===== src/rtl/clock_reset_pkg.sv =====
// ============================================================================
// Module      : clock_reset_pkg
// Description : Shared state encoding and widths for the reset sequencer.
// Revision    : 1.0 - initial release
// ============================================================================
`default_nettype none

package clock_reset_pkg;

    localparam int SOFT_COUNT_WIDTH = 8;

    typedef enum logic [2:0] {
        ASSERTED = 3'd0,
        SYNC     = 3'd1,
        HOLD     = 3'd2,
        RELEASE  = 3'd3,
        RUN      = 3'd4
    } reset_state_t;

endpackage

`default_nettype wire


===== src/rtl/reset_synchronizer.sv =====
// ============================================================================
// Module      : reset_synchronizer
// Description : Async-assert / sync-deassert chain fed with a constant 1.
// Revision    : 1.0 - initial release
// ============================================================================
`default_nettype none

module reset_synchronizer #(
    parameter int SYNC_STAGES = 2
) (
    input  logic clock,
    input  logic reset,
    output logic o_sync_arm,
    output logic o_sync_rst_n
);

    logic [SYNC_STAGES-1:0] r_chain;

    always_ff @(posedge clock or negedge reset) begin
        if (!reset) begin
            r_chain <= '0;
        end else begin
            r_chain <= {r_chain[SYNC_STAGES-2:0], 1'b1};
        end
    end

    // o_sync_arm is the D input of the output flop: the sequencer leaves SYNC
    // on the very edge at which the chain output captures its 1.
    assign o_sync_arm   = r_chain[SYNC_STAGES-2];
    assign o_sync_rst_n = r_chain[SYNC_STAGES-1];

endmodule

`default_nettype wire


===== src/rtl/reset_sequencer.sv =====
// ============================================================================
// Module      : reset_sequencer
// Description : Staggered per-domain reset release with soft-reset support.
// Revision    : 1.0 - initial release
// ============================================================================
`default_nettype none

module reset_sequencer
    import clock_reset_pkg::*;
#(
    parameter int SYNC_STAGES = 2,
    parameter int HOLD_CYCLES = 16,
    parameter int NUM_DOMAINS = 4,
    parameter int STAGE_GAP   = 4
) (
    input  logic                        clock,
    input  logic                        reset,
    input  logic                        soft_reset,
    output logic [NUM_DOMAINS-1:0]      domain_reset_n,
    output logic                        all_released,
    output logic [SOFT_COUNT_WIDTH-1:0] soft_reset_count
);

    localparam int c_MAX_CNT = (HOLD_CYCLES > STAGE_GAP) ? HOLD_CYCLES : STAGE_GAP;
    localparam int c_CNT_W   = $clog2(c_MAX_CNT + 1);

    localparam logic [c_CNT_W-1:0]          c_HOLD_LAST = c_CNT_W'(HOLD_CYCLES - 1);
    localparam logic [c_CNT_W-1:0]          c_GAP_LAST  = c_CNT_W'(STAGE_GAP - 1);
    localparam logic [NUM_DOMAINS-1:0]      c_ALL_ON    = '1;
    localparam logic [SOFT_COUNT_WIDTH-1:0] c_SOFT_MAX  = '1;

    reset_state_t                r_state;
    reset_state_t                w_state_next;
    logic [c_CNT_W-1:0]          r_cnt;
    logic [c_CNT_W-1:0]          w_cnt_next;
    logic [NUM_DOMAINS-1:0]      r_dom;
    logic [NUM_DOMAINS-1:0]      w_dom_next;
    logic [NUM_DOMAINS-1:0]      w_dom_step;
    logic                        r_all;
    logic                        w_all_next;
    logic [SOFT_COUNT_WIDTH-1:0] r_soft;
    logic [SOFT_COUNT_WIDTH-1:0] w_soft_next;
    logic                        w_sync_arm;
    logic                        w_sync_rst_n;

    reset_synchronizer #(
        .SYNC_STAGES (SYNC_STAGES)
    ) u_sync (
        .clock        (clock),
        .reset        (reset),
        .o_sync_arm   (w_sync_arm),
        .o_sync_rst_n (w_sync_rst_n)
    );

    // Domains are released lowest-index first, so the released set is
    // always a contiguous run of ones from bit 0.
    assign w_dom_step = (r_dom << 1) | NUM_DOMAINS'(1);

    always_comb begin
        w_state_next = r_state;
        w_cnt_next   = r_cnt;
        w_dom_next   = r_dom;
        w_all_next   = r_all;
        w_soft_next  = r_soft;

        case (r_state)
            ASSERTED, SYNC: begin
                w_cnt_next   = '0;
                w_state_next = w_sync_arm ? HOLD : SYNC;
            end

            HOLD, RELEASE: begin
                if (r_cnt == ((r_state == HOLD) ? c_HOLD_LAST : c_GAP_LAST)) begin
                    if (w_sync_rst_n) begin
                        w_dom_next = w_dom_step;
                        w_cnt_next = '0;
                        if (w_dom_step == c_ALL_ON) begin
                            w_all_next   = 1'b1;
                            w_state_next = RUN;
                        end else begin
                            w_state_next = RELEASE;
                        end
                    end
                end else begin
                    w_cnt_next = r_cnt + c_CNT_W'(1);
                end
            end

            RUN: begin
                if (soft_reset) begin
                    w_dom_next   = '0;
                    w_all_next   = 1'b0;
                    w_cnt_next   = '0;
                    w_state_next = HOLD;
                    if (r_soft != c_SOFT_MAX) begin
                        w_soft_next = r_soft + SOFT_COUNT_WIDTH'(1);
                    end
                end
            end

            default: begin
                w_state_next = ASSERTED;
                w_cnt_next   = '0;
                w_dom_next   = '0;
                w_all_next   = 1'b0;
            end
        endcase
    end

    always_ff @(posedge clock or negedge reset) begin
        if (!reset) begin
            r_state <= ASSERTED;
            r_cnt   <= '0;
            r_dom   <= '0;
            r_all   <= 1'b0;
            r_soft  <= '0;
        end else begin
            r_state <= w_state_next;
            r_cnt   <= w_cnt_next;
            r_dom   <= w_dom_next;
            r_all   <= w_all_next;
            r_soft  <= w_soft_next;
        end
    end

    assign domain_reset_n   = r_dom;
    assign all_released     = r_all;
    assign soft_reset_count = r_soft;

endmodule

`default_nettype wire


===== config.mk =====
export PLATFORM = asap7
export DESIGN_NAME = reset_sequencer
export DESIGN_NICKNAME = d
export VERILOG_FILES = /design/src/rtl/clock_reset_pkg.sv /design/src/rtl/reset_synchronizer.sv /design/src/rtl/reset_sequencer.sv
export SDC_FILE = /design/constraint.sdc
export NUM_CORES = 1
export LEC_CHECK = 0
export ABC_CLOCK_PERIOD_IN_PS = 250
export BUFFER_PORTS_ARGS = -buffer_cell BUFx4_ASAP7_75t_R
export CAP_MARGIN = 20
export CORE_MARGIN = 1.2
export CORE_UTILIZATION = 58
export CORNER = BC
export DETAILED_ROUTE_END_ITERATION = 8
export PLACE_DENSITY = 0.81
export SLEW_MARGIN = 5
export SYNTH_ARGS = -nofsm -noshare
export SYNTH_HDL_FRONTEND = slang
export SYNTH_SLANG_ARGS = --single-unit

===== constraint.sdc =====
# times in ps, capacitances in fF
create_clock -name clock -period 250 [get_ports clock]
set_input_delay 37.5 -clock clock [delete_from_list [all_inputs] [get_ports clock]]
set_output_delay 37.5 -clock clock [all_outputs]
set_load 10 [all_outputs]

==> results of run 1 <==
==> per-stage QoR <==
step | instances | setup WS (ps) | instance area, µm² | utilization
detailed placement | 204 | 41.1 | 22.0 | 0.725
CTS | 208 | 36.8 | 22.3 | 0.735
finish | 208 | 34.2 | 22.3 | 0.735
global placement | 204 | 45.1 | 22.0 | 0.725
floorplan | 153 | 54.0 | 19.8 | -
global route | 208 | 28.9 | 22.3 | 0.735
==> routing by layer <==
metal,up-vias,wire length (µm)
M1,496,-
M5,0,14
M7,-,0
M4,11,30
M6,0,0
M3,78,165
M2,725,112
==> worst register-to-register path: stages (launching register included) <==
cell and delay (ps):
DFFASRHQNx1 67, INVx2 23, AND2x4 23, AOI211x1 31, OA211x2 47, OAI22x1 12
==> state kept, by name, summed over array words and instances (netlist names) <==
| signal | flops |
|---|---|
| all_released | 1 |
| r_state | 3 |
| soft_reset_count | 8 |
| domain_reset_n | 4 |
| u_sync.r_chain | 2 |
| r_cnt | 5 |
==> logic make-up after synthesis <==
logic type	Yosys count
compound gates	37
other cells	1
buf+inv	28
xor+xnor	2
flops	23
simple gates	39
==> Yosys cell counts (all sizes together), types with 4 or more instances <==
cell / number
DFFASRHQN: 23
OR4: 5
AND4: 4
OAI21: 5
BUF: 5
OAI22: 5
OR3: 7
OA21: 10
INV: 23
NAND2: 9
AO21: 8
NOR2: 4
==> final timing paths <==
kind | from | to | slack, ps | cells past startpoint
worst max register to register | r_state[1] | domain_reset_n[1] | 34 | 5
min in group clock | soft_reset | r_state[2] | 27 | 3
worst min register to register | u_sync.r_chain[0] | u_sync.r_chain[1] | 35 | 1
max in group asynchronous | reset | r_cnt[2] | 231 | 1
worst max-delay path | r_state[1] | domain_reset_n[1] | 34 | 5
worst min-delay path | reset | soft_reset_count[2] | 3 | 1
==> report_power, final <==
group	internal, mW	switching, mW	total (mW)
Combinational	0.0871	0.117	0.204
Clock	0.0215	0.0404	0.0619
Sequential	0.155	0.0443	0.200
Total	0.264	0.202	0.466
==> final cells by class <==
class	count	area (µm²)
multi-input combinational	78	8.38
tap	40	1.17
sequential	23	8.72
inverter	23	1.06
fill	173	8.03
tie	24	1.05
clock buffer	4	0.292
timing repair buffer	16	1.62
==> placed cells by master, fill, tap and decap left out, drive strengths merged, types with 7 or more instances in the layout <==
master / n
INV: 23
BUF: 20
TIEHI: 24
AO21: 8
OA21: 10
NAND2: 9
OR3: 7
DFFASRHQN: 23
==> impl_metrics.env, run 1 <==
export IMPL_end_kind="flop"
export IMPL_crit_path_start_kind="flop"
export IMPL_critPathTopFamily="compound AO/OA/AOI/OAI gates"
export IMPL_slowest_delay_ps=67
export IMPL_num_rows=20
export IMPL_p_leak_nw=11.7
export IMPL_max_slew_margin_rel=0.822
export IMPL_clock_latency_ps=35
export IMPL_holdCritPathClass="input pin to async pin"
export IMPL_dieWidth_um=8.10
export IMPL_vias=1310
export IMPL_gp_congestion=0.503
export IMPL_synth_area_leaders="DFFASRHQNx1 46%, OA21x2 5.4%, INVx1 4.9%"
export IMPL_netlist_area_um2=18.8
export IMPL_fin_crit_ps=216
export IMPL_synthCells=130
export IMPL_grt_usage=0.0645
export IMPL_ys_warn_count=1
export IMPL_fin_skew_ps=3.10
export IMPL_peakVddDrop_uv=14100
export IMPL_tns_ps=0
export IMPL_n_antenna_cell=0
export IMPL_wl_per_cell_um=1.55
export IMPL_power_uw=466
export IMPL_worst_slew_pin_transition_ps=57.1
export IMPL_worst_setup_path_type="flop to flop"
export IMPL_ys_seq_elements=23
export IMPL_synth_comb_area_leader="compound AO/OA/AOI/OAI gates"
export IMPL_outcome="complete, no violations"
export IMPL_crit_fanout=9
export IMPL_grt_ovfl_total=0
export IMPL_cts_hold_buffers=0
export IMPL_drt_iter0_drc=33
export IMPL_drt_wl_total_um=322
export IMPL_drive_gt1_frac=0.274
export IMPL_cp_cell_sequence="INVx2 > AND2x4 > AOI211x1 > OA211x2 > OAI22x1"
export IMPL_synth_cell_types=27
export IMPL_dp_hpwl_um=258
export IMPL_setup_viol=0
export IMPL_synthSimpleGateAreaFrac=0.198
export IMPL_synth_xor_area_share=0.0170
export IMPL_drcViolationCount=0
export IMPL_cp_required_ps=273
export IMPL_yosysTopAreaCell="DFFASRHQNx1"
export IMPL_grt_max_degree=24
export IMPL_cts_tree="done"
export IMPL_finalNetCount=172
export IMPL_fmax_mhz=4630
export IMPL_synth_seq_area_share=0.463
export IMPL_root_buffer="BUFx2"
export IMPL_clock_sinks=23
export IMPL_start_util=0.621
export IMPL_syn_to_final_growth_pct=18.4
export IMPL_crit_slowest_cell="DFFASRHQNx1"
export IMPL_synth_compound_area_frac=0.231
export IMPL_synthArstFlopShare=1.00
export IMPL_clock_path_buffers=2
export IMPL_dr_pass1_iters=3
export IMPL_grt_m4_usage=0.0178
export IMPL_die_h_um=8.10
export IMPL_io_pins=16
export IMPL_port_buffers=15
export IMPL_crit_buf_inv=1
export IMPL_synth_fa_ha_area_frac=0
export IMPL_busiest_layer="M2"
export IMPL_first_global_vias=1238
export IMPL_clk_pin_slew_ps=28
export IMPL_min_period_over_period=0.863
export IMPL_grtUsagem2=0.138
export IMPL_dieArea_um2=65.5
export IMPL_detail_route_vias_per_cell=6.30
export IMPL_post_cts_setup_buffers=0
export IMPL_core_um2=30.3
export IMPL_hold_viol_final=0
export IMPL_cts_resized=0
export IMPL_report_final_slew_viol_count=0
export IMPL_drv_cap=0
export IMPL_rsz0062_at_grt="false"
export IMPL_cp_data_arrival_time_ps=238
export IMPL_powerDensity_nw_per_um2=20900
export IMPL_htree_levels=1
export IMPL_whs_ps=2.63
export IMPL_yosysTopAreaCellShare=0.463
export IMPL_ant_nets=0
export IMPL_synth_area_per_cell_um2=0.145
export IMPL_synthFlopType="DFFASRHQNx1"
export IMPL_grt_use_m3=0.130
export IMPL_numCtsBuffers=3
export IMPL_grt_pass1_wl_um=555
Power figures use the tool's default switching activity.
==> run 2, diff against run 1 <==
--- a/config.mk
+++ b/config.mk
@@ -13,6 +13,7 @@
 export CORNER = BC
 export DETAILED_ROUTE_END_ITERATION = 8
 export PLACE_DENSITY = 0.81
+export RECOVER_POWER = 50
 export SLEW_MARGIN = 5
 export SYNTH_ARGS = -nofsm -noshare
 export SYNTH_HDL_FRONTEND = slang
==> impl_metrics.env, run 2 (synthesis gave the netlist of run 1 again) <==
export IMPL_powerDensity_nw_per_um2=20900
export IMPL_crit_buf_inv=1
export IMPL_min_period_over_period=0.860
export IMPL_dieWidth_um=8.10
export IMPL_outcome="complete, no violations"
export IMPL_fmax_mhz=4650
export IMPL_cp_required_ps=272
export IMPL_cp_cell_sequence="INVx2 > AND2x4 > AOI211x1 > OA211x2 > OAI22x1"
export IMPL_grt_ovfl_total=0
export IMPL_clk_pin_slew_ps=27
export IMPL_p_seq_frac=0.431
export IMPL_numCtsBuffers=3
export IMPL_syn_to_final_growth_pct=17.5
export IMPL_finalNetCount=172
export IMPL_combPwrFrac=0.436
export IMPL_p_int_uw=262
export IMPL_clock_path_buffers=2
export IMPL_grt_pass1_wl_um=555
export IMPL_start_util=0.621
export IMPL_crit_fanout=9
export IMPL_largest_reg_flops=8
export IMPL_root_buffer="BUFx2"
export IMPL_drt_iter0_drc=17
export IMPL_setup_ws_ps=34.9
export IMPL_cp_data_arrival_time_ps=237
export IMPL_dieArea_um2=65.5
export IMPL_n_antenna_cell=0
export IMPL_hold_viol_final=0
export IMPL_holdCritPathClass="input pin to async pin"
export IMPL_cts_hold_buffers=0
export IMPL_peakVddDrop_uv=14100
export IMPL_cts_tree="done"
export IMPL_final_common_cell="TIEHIx1"
export IMPL_drv_cap=0
export IMPL_ant_nets=0
export IMPL_worst_setup_path_type="flop to flop"
export IMPL_tns_ps=0
export IMPL_slowest_delay_ps=67
export IMPL_wl_m2_um=111
export IMPL_core_um2=30.3
export IMPL_num_rows=20
export IMPL_power_uw=463
export IMPL_gp_congestion=0.503
export IMPL_port_buffers=15
export IMPL_swShare=0.435
export IMPL_clock_sinks=23
export IMPL_detail_route_vias_per_cell=6.23
export IMPL_cts_resized=0
export IMPL_end_kind="flop"
export IMPL_die_h_um=8.10
export IMPL_wl_m4_um=32
export IMPL_clock_latency_ps=36
export IMPL_setup_viol=0
export IMPL_max_slew_margin_rel=0.767
export IMPL_grt_usage=0.0645
export IMPL_rsz0062_at_grt="false"
export IMPL_post_cts_setup_buffers=0
export IMPL_worst_slew_pin_transition_ps=74.6
export IMPL_drive_gt1_frac=0.274
export IMPL_fillers=177
export IMPL_dp_hpwl_um=258
export IMPL_vias=1296
export IMPL_crit_slowest_cell="DFFASRHQNx1"
export IMPL_dr_pass1_iters=2
export IMPL_wl_per_cell_um=1.56
export IMPL_htree_levels=1
export IMPL_pre_cts_ws_ps=41.1
export IMPL_dpl_instance_area_um2=22.0
export IMPL_power_frac_clock=0.133
export IMPL_report_final_slew_viol_count=0
export IMPL_p_leak_nw=11.4
export IMPL_first_global_vias=1238
export IMPL_crit_path_start_kind="flop"
export IMPL_io_pins=16
export IMPL_fin_skew_ps=2.91
export IMPL_fin_crit_ps=215
export IMPL_critPathTopFamily="compound AO/OA/AOI/OAI gates"
export IMPL_layout_common_cells="24 x TIEHIx1, 23 x DFFASRHQNx1, 21 x INVx1"
export IMPL_drcViolationCount=0
export IMPL_drt_wl_total_um=324
export IMPL_grt_max_degree=24
export IMPL_switchingPower_uw=201
export IMPL_wl_m3_um=168
export IMPL_fin_area_um2=22.1
export IMPL_whs_ps=6.75
run 2: power by group through the flow:
stage          logic (mW)  registers, mW  clock network, mW
5_1_grt             0.211          0.203             0.0670
2_1_floorplan       0.195          0.188                  0
6_report            0.202          0.200             0.0614
3_5_place_dp        0.205          0.204                  0
4_1_cts             0.205          0.200             0.0629
3_3_place_gp        0.201          0.203                  0
run 2: per-stage QoR:
stage | util | std cells
2_1_floorplan | - | 153
3_3_place_gp | 0.725 | 204
3_5_place_dp | 0.725 | 204
4_1_cts | 0.735 | 208
5_1_grt | 0.729 | 208
6_report | 0.729 | 208
run 2: metal layers:
layer,share of wire,vias to the layer above,track usage
M3,0.52,72,0.130
M4,0.099,10,0.0178
M1,-,496,-
M2,0.34,718,0.138
M7,0,-,0
M5,0.034,0,0.0302
M6,0,0,0
run 2: final cells by class:
class | count | area [µm²] | share of cell area
clock buffer | 4 | 0.292 | 0.0132
multi-input combinational | 78 | 8.38 | 0.379
tap | 40 | 1.17 | 0.0527
timing repair buffer | 16 | 1.44 | 0.0653
tie | 24 | 1.05 | 0.0475
inverter | 23 | 1.06 | 0.0481
sequential | 23 | 8.72 | 0.394
run 2: worst paths after layout:
path	start	end	slack [ps]	cells past startpoint
max	r_state[1]	domain_reset_n[1]	35	5
min	reset	soft_reset_count[2]	7	1
max reg2reg	r_state[1]	domain_reset_n[1]	35	5
min reg2reg	u_sync.r_chain[0]	u_sync.r_chain[1]	35	1
max in group asynchronous	reset	r_cnt[2]	224	1
min in group clock	soft_reset	r_state[2]	27	3
==> run 3, diff against run 2 <==
--- a/config.mk
+++ b/config.mk
@@ -9,10 +9,11 @@
 export BUFFER_PORTS_ARGS = -buffer_cell BUFx4_ASAP7_75t_R
 export CAP_MARGIN = 20
 export CORE_MARGIN = 1.2
-export CORE_UTILIZATION = 58
+export CORE_UTILIZATION = 60
 export CORNER = BC
+export CTS_BUF_LIST = BUFx8_ASAP7_75t_R
 export DETAILED_ROUTE_END_ITERATION = 8
-export PLACE_DENSITY = 0.81
+export PLACE_DENSITY = 0.83
 export RECOVER_POWER = 50
 export SLEW_MARGIN = 5
 export SYNTH_ARGS = -nofsm -noshare
==> impl_metrics.env, run 3 (synthesis gave the netlist of run 1 again) <==
export IMPL_outcome="complete, no violations"
export IMPL_slowest_delay_ps=64
export IMPL_layout_common_cells="24 x TIEHIx1, 23 x DFFASRHQNx1, 22 x INVx1"
export IMPL_gp_congestion=0.491
export IMPL_dp_hpwl_um=236
export IMPL_grtUsagem2=0.150
export IMPL_wl_m2_um=116
export IMPL_worst_setup_path_type="flop to flop"
export IMPL_critPathTopFamily="compound AO/OA/AOI/OAI gates"
export IMPL_cts_hold_buffers=0
export IMPL_grt_max_degree=24
export IMPL_num_rows=20
export IMPL_fillers=160
export IMPL_rsz0062_at_grt="false"
export IMPL_port_buffers=15
export IMPL_cts_tree="done"
export IMPL_p_leak_nw=11.7
export IMPL_drt_wl_total_um=317
export IMPL_numCtsBuffers=3
export IMPL_hold_viol_final=0
export IMPL_setup_viol=0
export IMPL_drv_cap=0
export IMPL_vias=1291
export IMPL_crit_fanout=9
export IMPL_ff2ff_setup_slack_ps=35
export IMPL_seqCellArea_um2=8.72
export IMPL_wl_per_cell_um=1.52
export IMPL_grt_m4_usage=0.0180
export IMPL_powerDensity_nw_per_um2=22400
export IMPL_busiest_layer="M2"
export IMPL_dieArea_um2=64.0
export IMPL_dieWidth_um=8.00
export IMPL_worstRegToRegCells=5
export IMPL_dpl_instance_area_um2=22.0
export IMPL_end_kind="flop"
export IMPL_syn_to_final_growth_pct=19.0
export IMPL_fin_area_um2=22.4
export IMPL_detail_route_vias_per_cell=6.21
export IMPL_max_slew_margin_rel=0.780
export IMPL_first_global_vias=1184
export IMPL_fmax_mhz=4650
export IMPL_cp_data_arrival_time_ps=235
export IMPL_peakVddDrop_uv=13400
export IMPL_report_final_slew_viol_count=0
export IMPL_final_common_cell="TIEHIx1"
export IMPL_post_cts_setup_buffers=0
export IMPL_die_h_um=8.00
export IMPL_finalNetCount=172
export IMPL_fin_crit_ps=215
export IMPL_tns_ps=0
export IMPL_cts_resized=0
export IMPL_root_buffer="BUFx8"
export IMPL_crit_end="domain_reset_n[1]"
export IMPL_clock_latency_ps=34
export IMPL_ant_nets=0
export IMPL_drt_iter0_drc=50
export IMPL_holdCritPathClass="input pin to async pin"
export IMPL_cp_num_cells=5
export IMPL_largest_reg_flops=8
export IMPL_crit_buf_inv=1
export IMPL_grt_ovfl_total=0
export IMPL_grt_use_m3=0.122
export IMPL_fin_skew_ps=1.23
export IMPL_dr_pass1_iters=2
export IMPL_cp_cell_sequence="INVx2 > AND2x4 > AOI211x1 > OA211x2 > OAI22x1"
export IMPL_worst_slew_pin_transition_ps=70.3
export IMPL_startpoint="r_state[1]"
export IMPL_wl_m3_um=158
export IMPL_n_antenna_cell=0
export IMPL_start_util=0.633
export IMPL_io_pins=16
export IMPL_clock_path_buffers=2
export IMPL_crit_slowest_cell="DFFASRHQNx1"
export IMPL_clock_sinks=23
export IMPL_crit_path_start_kind="flop"
export IMPL_wl_m4_um=32
export IMPL_drive_gt1_frac=0.268
export IMPL_clk_pin_slew_ps=12
export IMPL_htree_levels=1
export IMPL_core_um2=29.7
export IMPL_cp_required_ps=270
export IMPL_multi_input_area_um2=8.38
export IMPL_timing_rr_start="r_state[1]"
export IMPL_grt_pass1_wl_um=547
export IMPL_drcViolationCount=0
export IMPL_grt_usage=0.0629
export IMPL_min_period_over_period=0.860
export IMPL_reg2reg_to="domain_reset_n[1]"
==> run 3: worst min-delay path by stage <==
stage                            from                end  slack, ps  cells past startpoint
floorplan                       reset       all_released         21                      0
global placement    u_sync.r_chain[0]  u_sync.r_chain[1]         35                      1
detailed placement  u_sync.r_chain[0]  u_sync.r_chain[1]         35                      1
CTS                             reset           r_cnt[3]         10                      1
global route                    reset           r_cnt[3]         14                      1
finish                          reset           r_cnt[3]         13                      1
==> run 3: where the power goes <==
part           total (mW)  switching (mW)  internal, mW
combinational       0.203           0.118        0.0847
clock              0.0985          0.0429        0.0555
sequential          0.201          0.0440         0.157
total               0.502           0.205         0.297
==> run 3: cell type report <==
class                   instances  share of cell area
clock buffers                   3              0.0234
clock inverters                 1             0.00195
inverters                      23              0.0475
multi-input cells              78               0.374
flip-flops and latches         23               0.389
well taps                      40              0.0521
tie cells                      24              0.0469
repair buffers                 16              0.0645
==> run 3: through the flow <==
step	utilization	worst slack, ps	power, mW	hold WS, ps	std cells
CTS	0.759	37.7	0.505	10.2	208
global placement	0.740	45.7	0.404	34.9	204
detailed placement	0.740	40.5	0.408	35.3	204
floorplan	-	54.0	0.383	20.6	153
global route	0.753	29.6	0.518	14.0	208
finish	0.753	35.1	0.502	13.0	208
==> run 3: layer usage <==
layer  up-vias  part of all wire
M1         496                 -
M6           0                 0
M7           -                 0
M3          80              0.50
M5           0             0.028
M2         705              0.37
M4          10              0.10
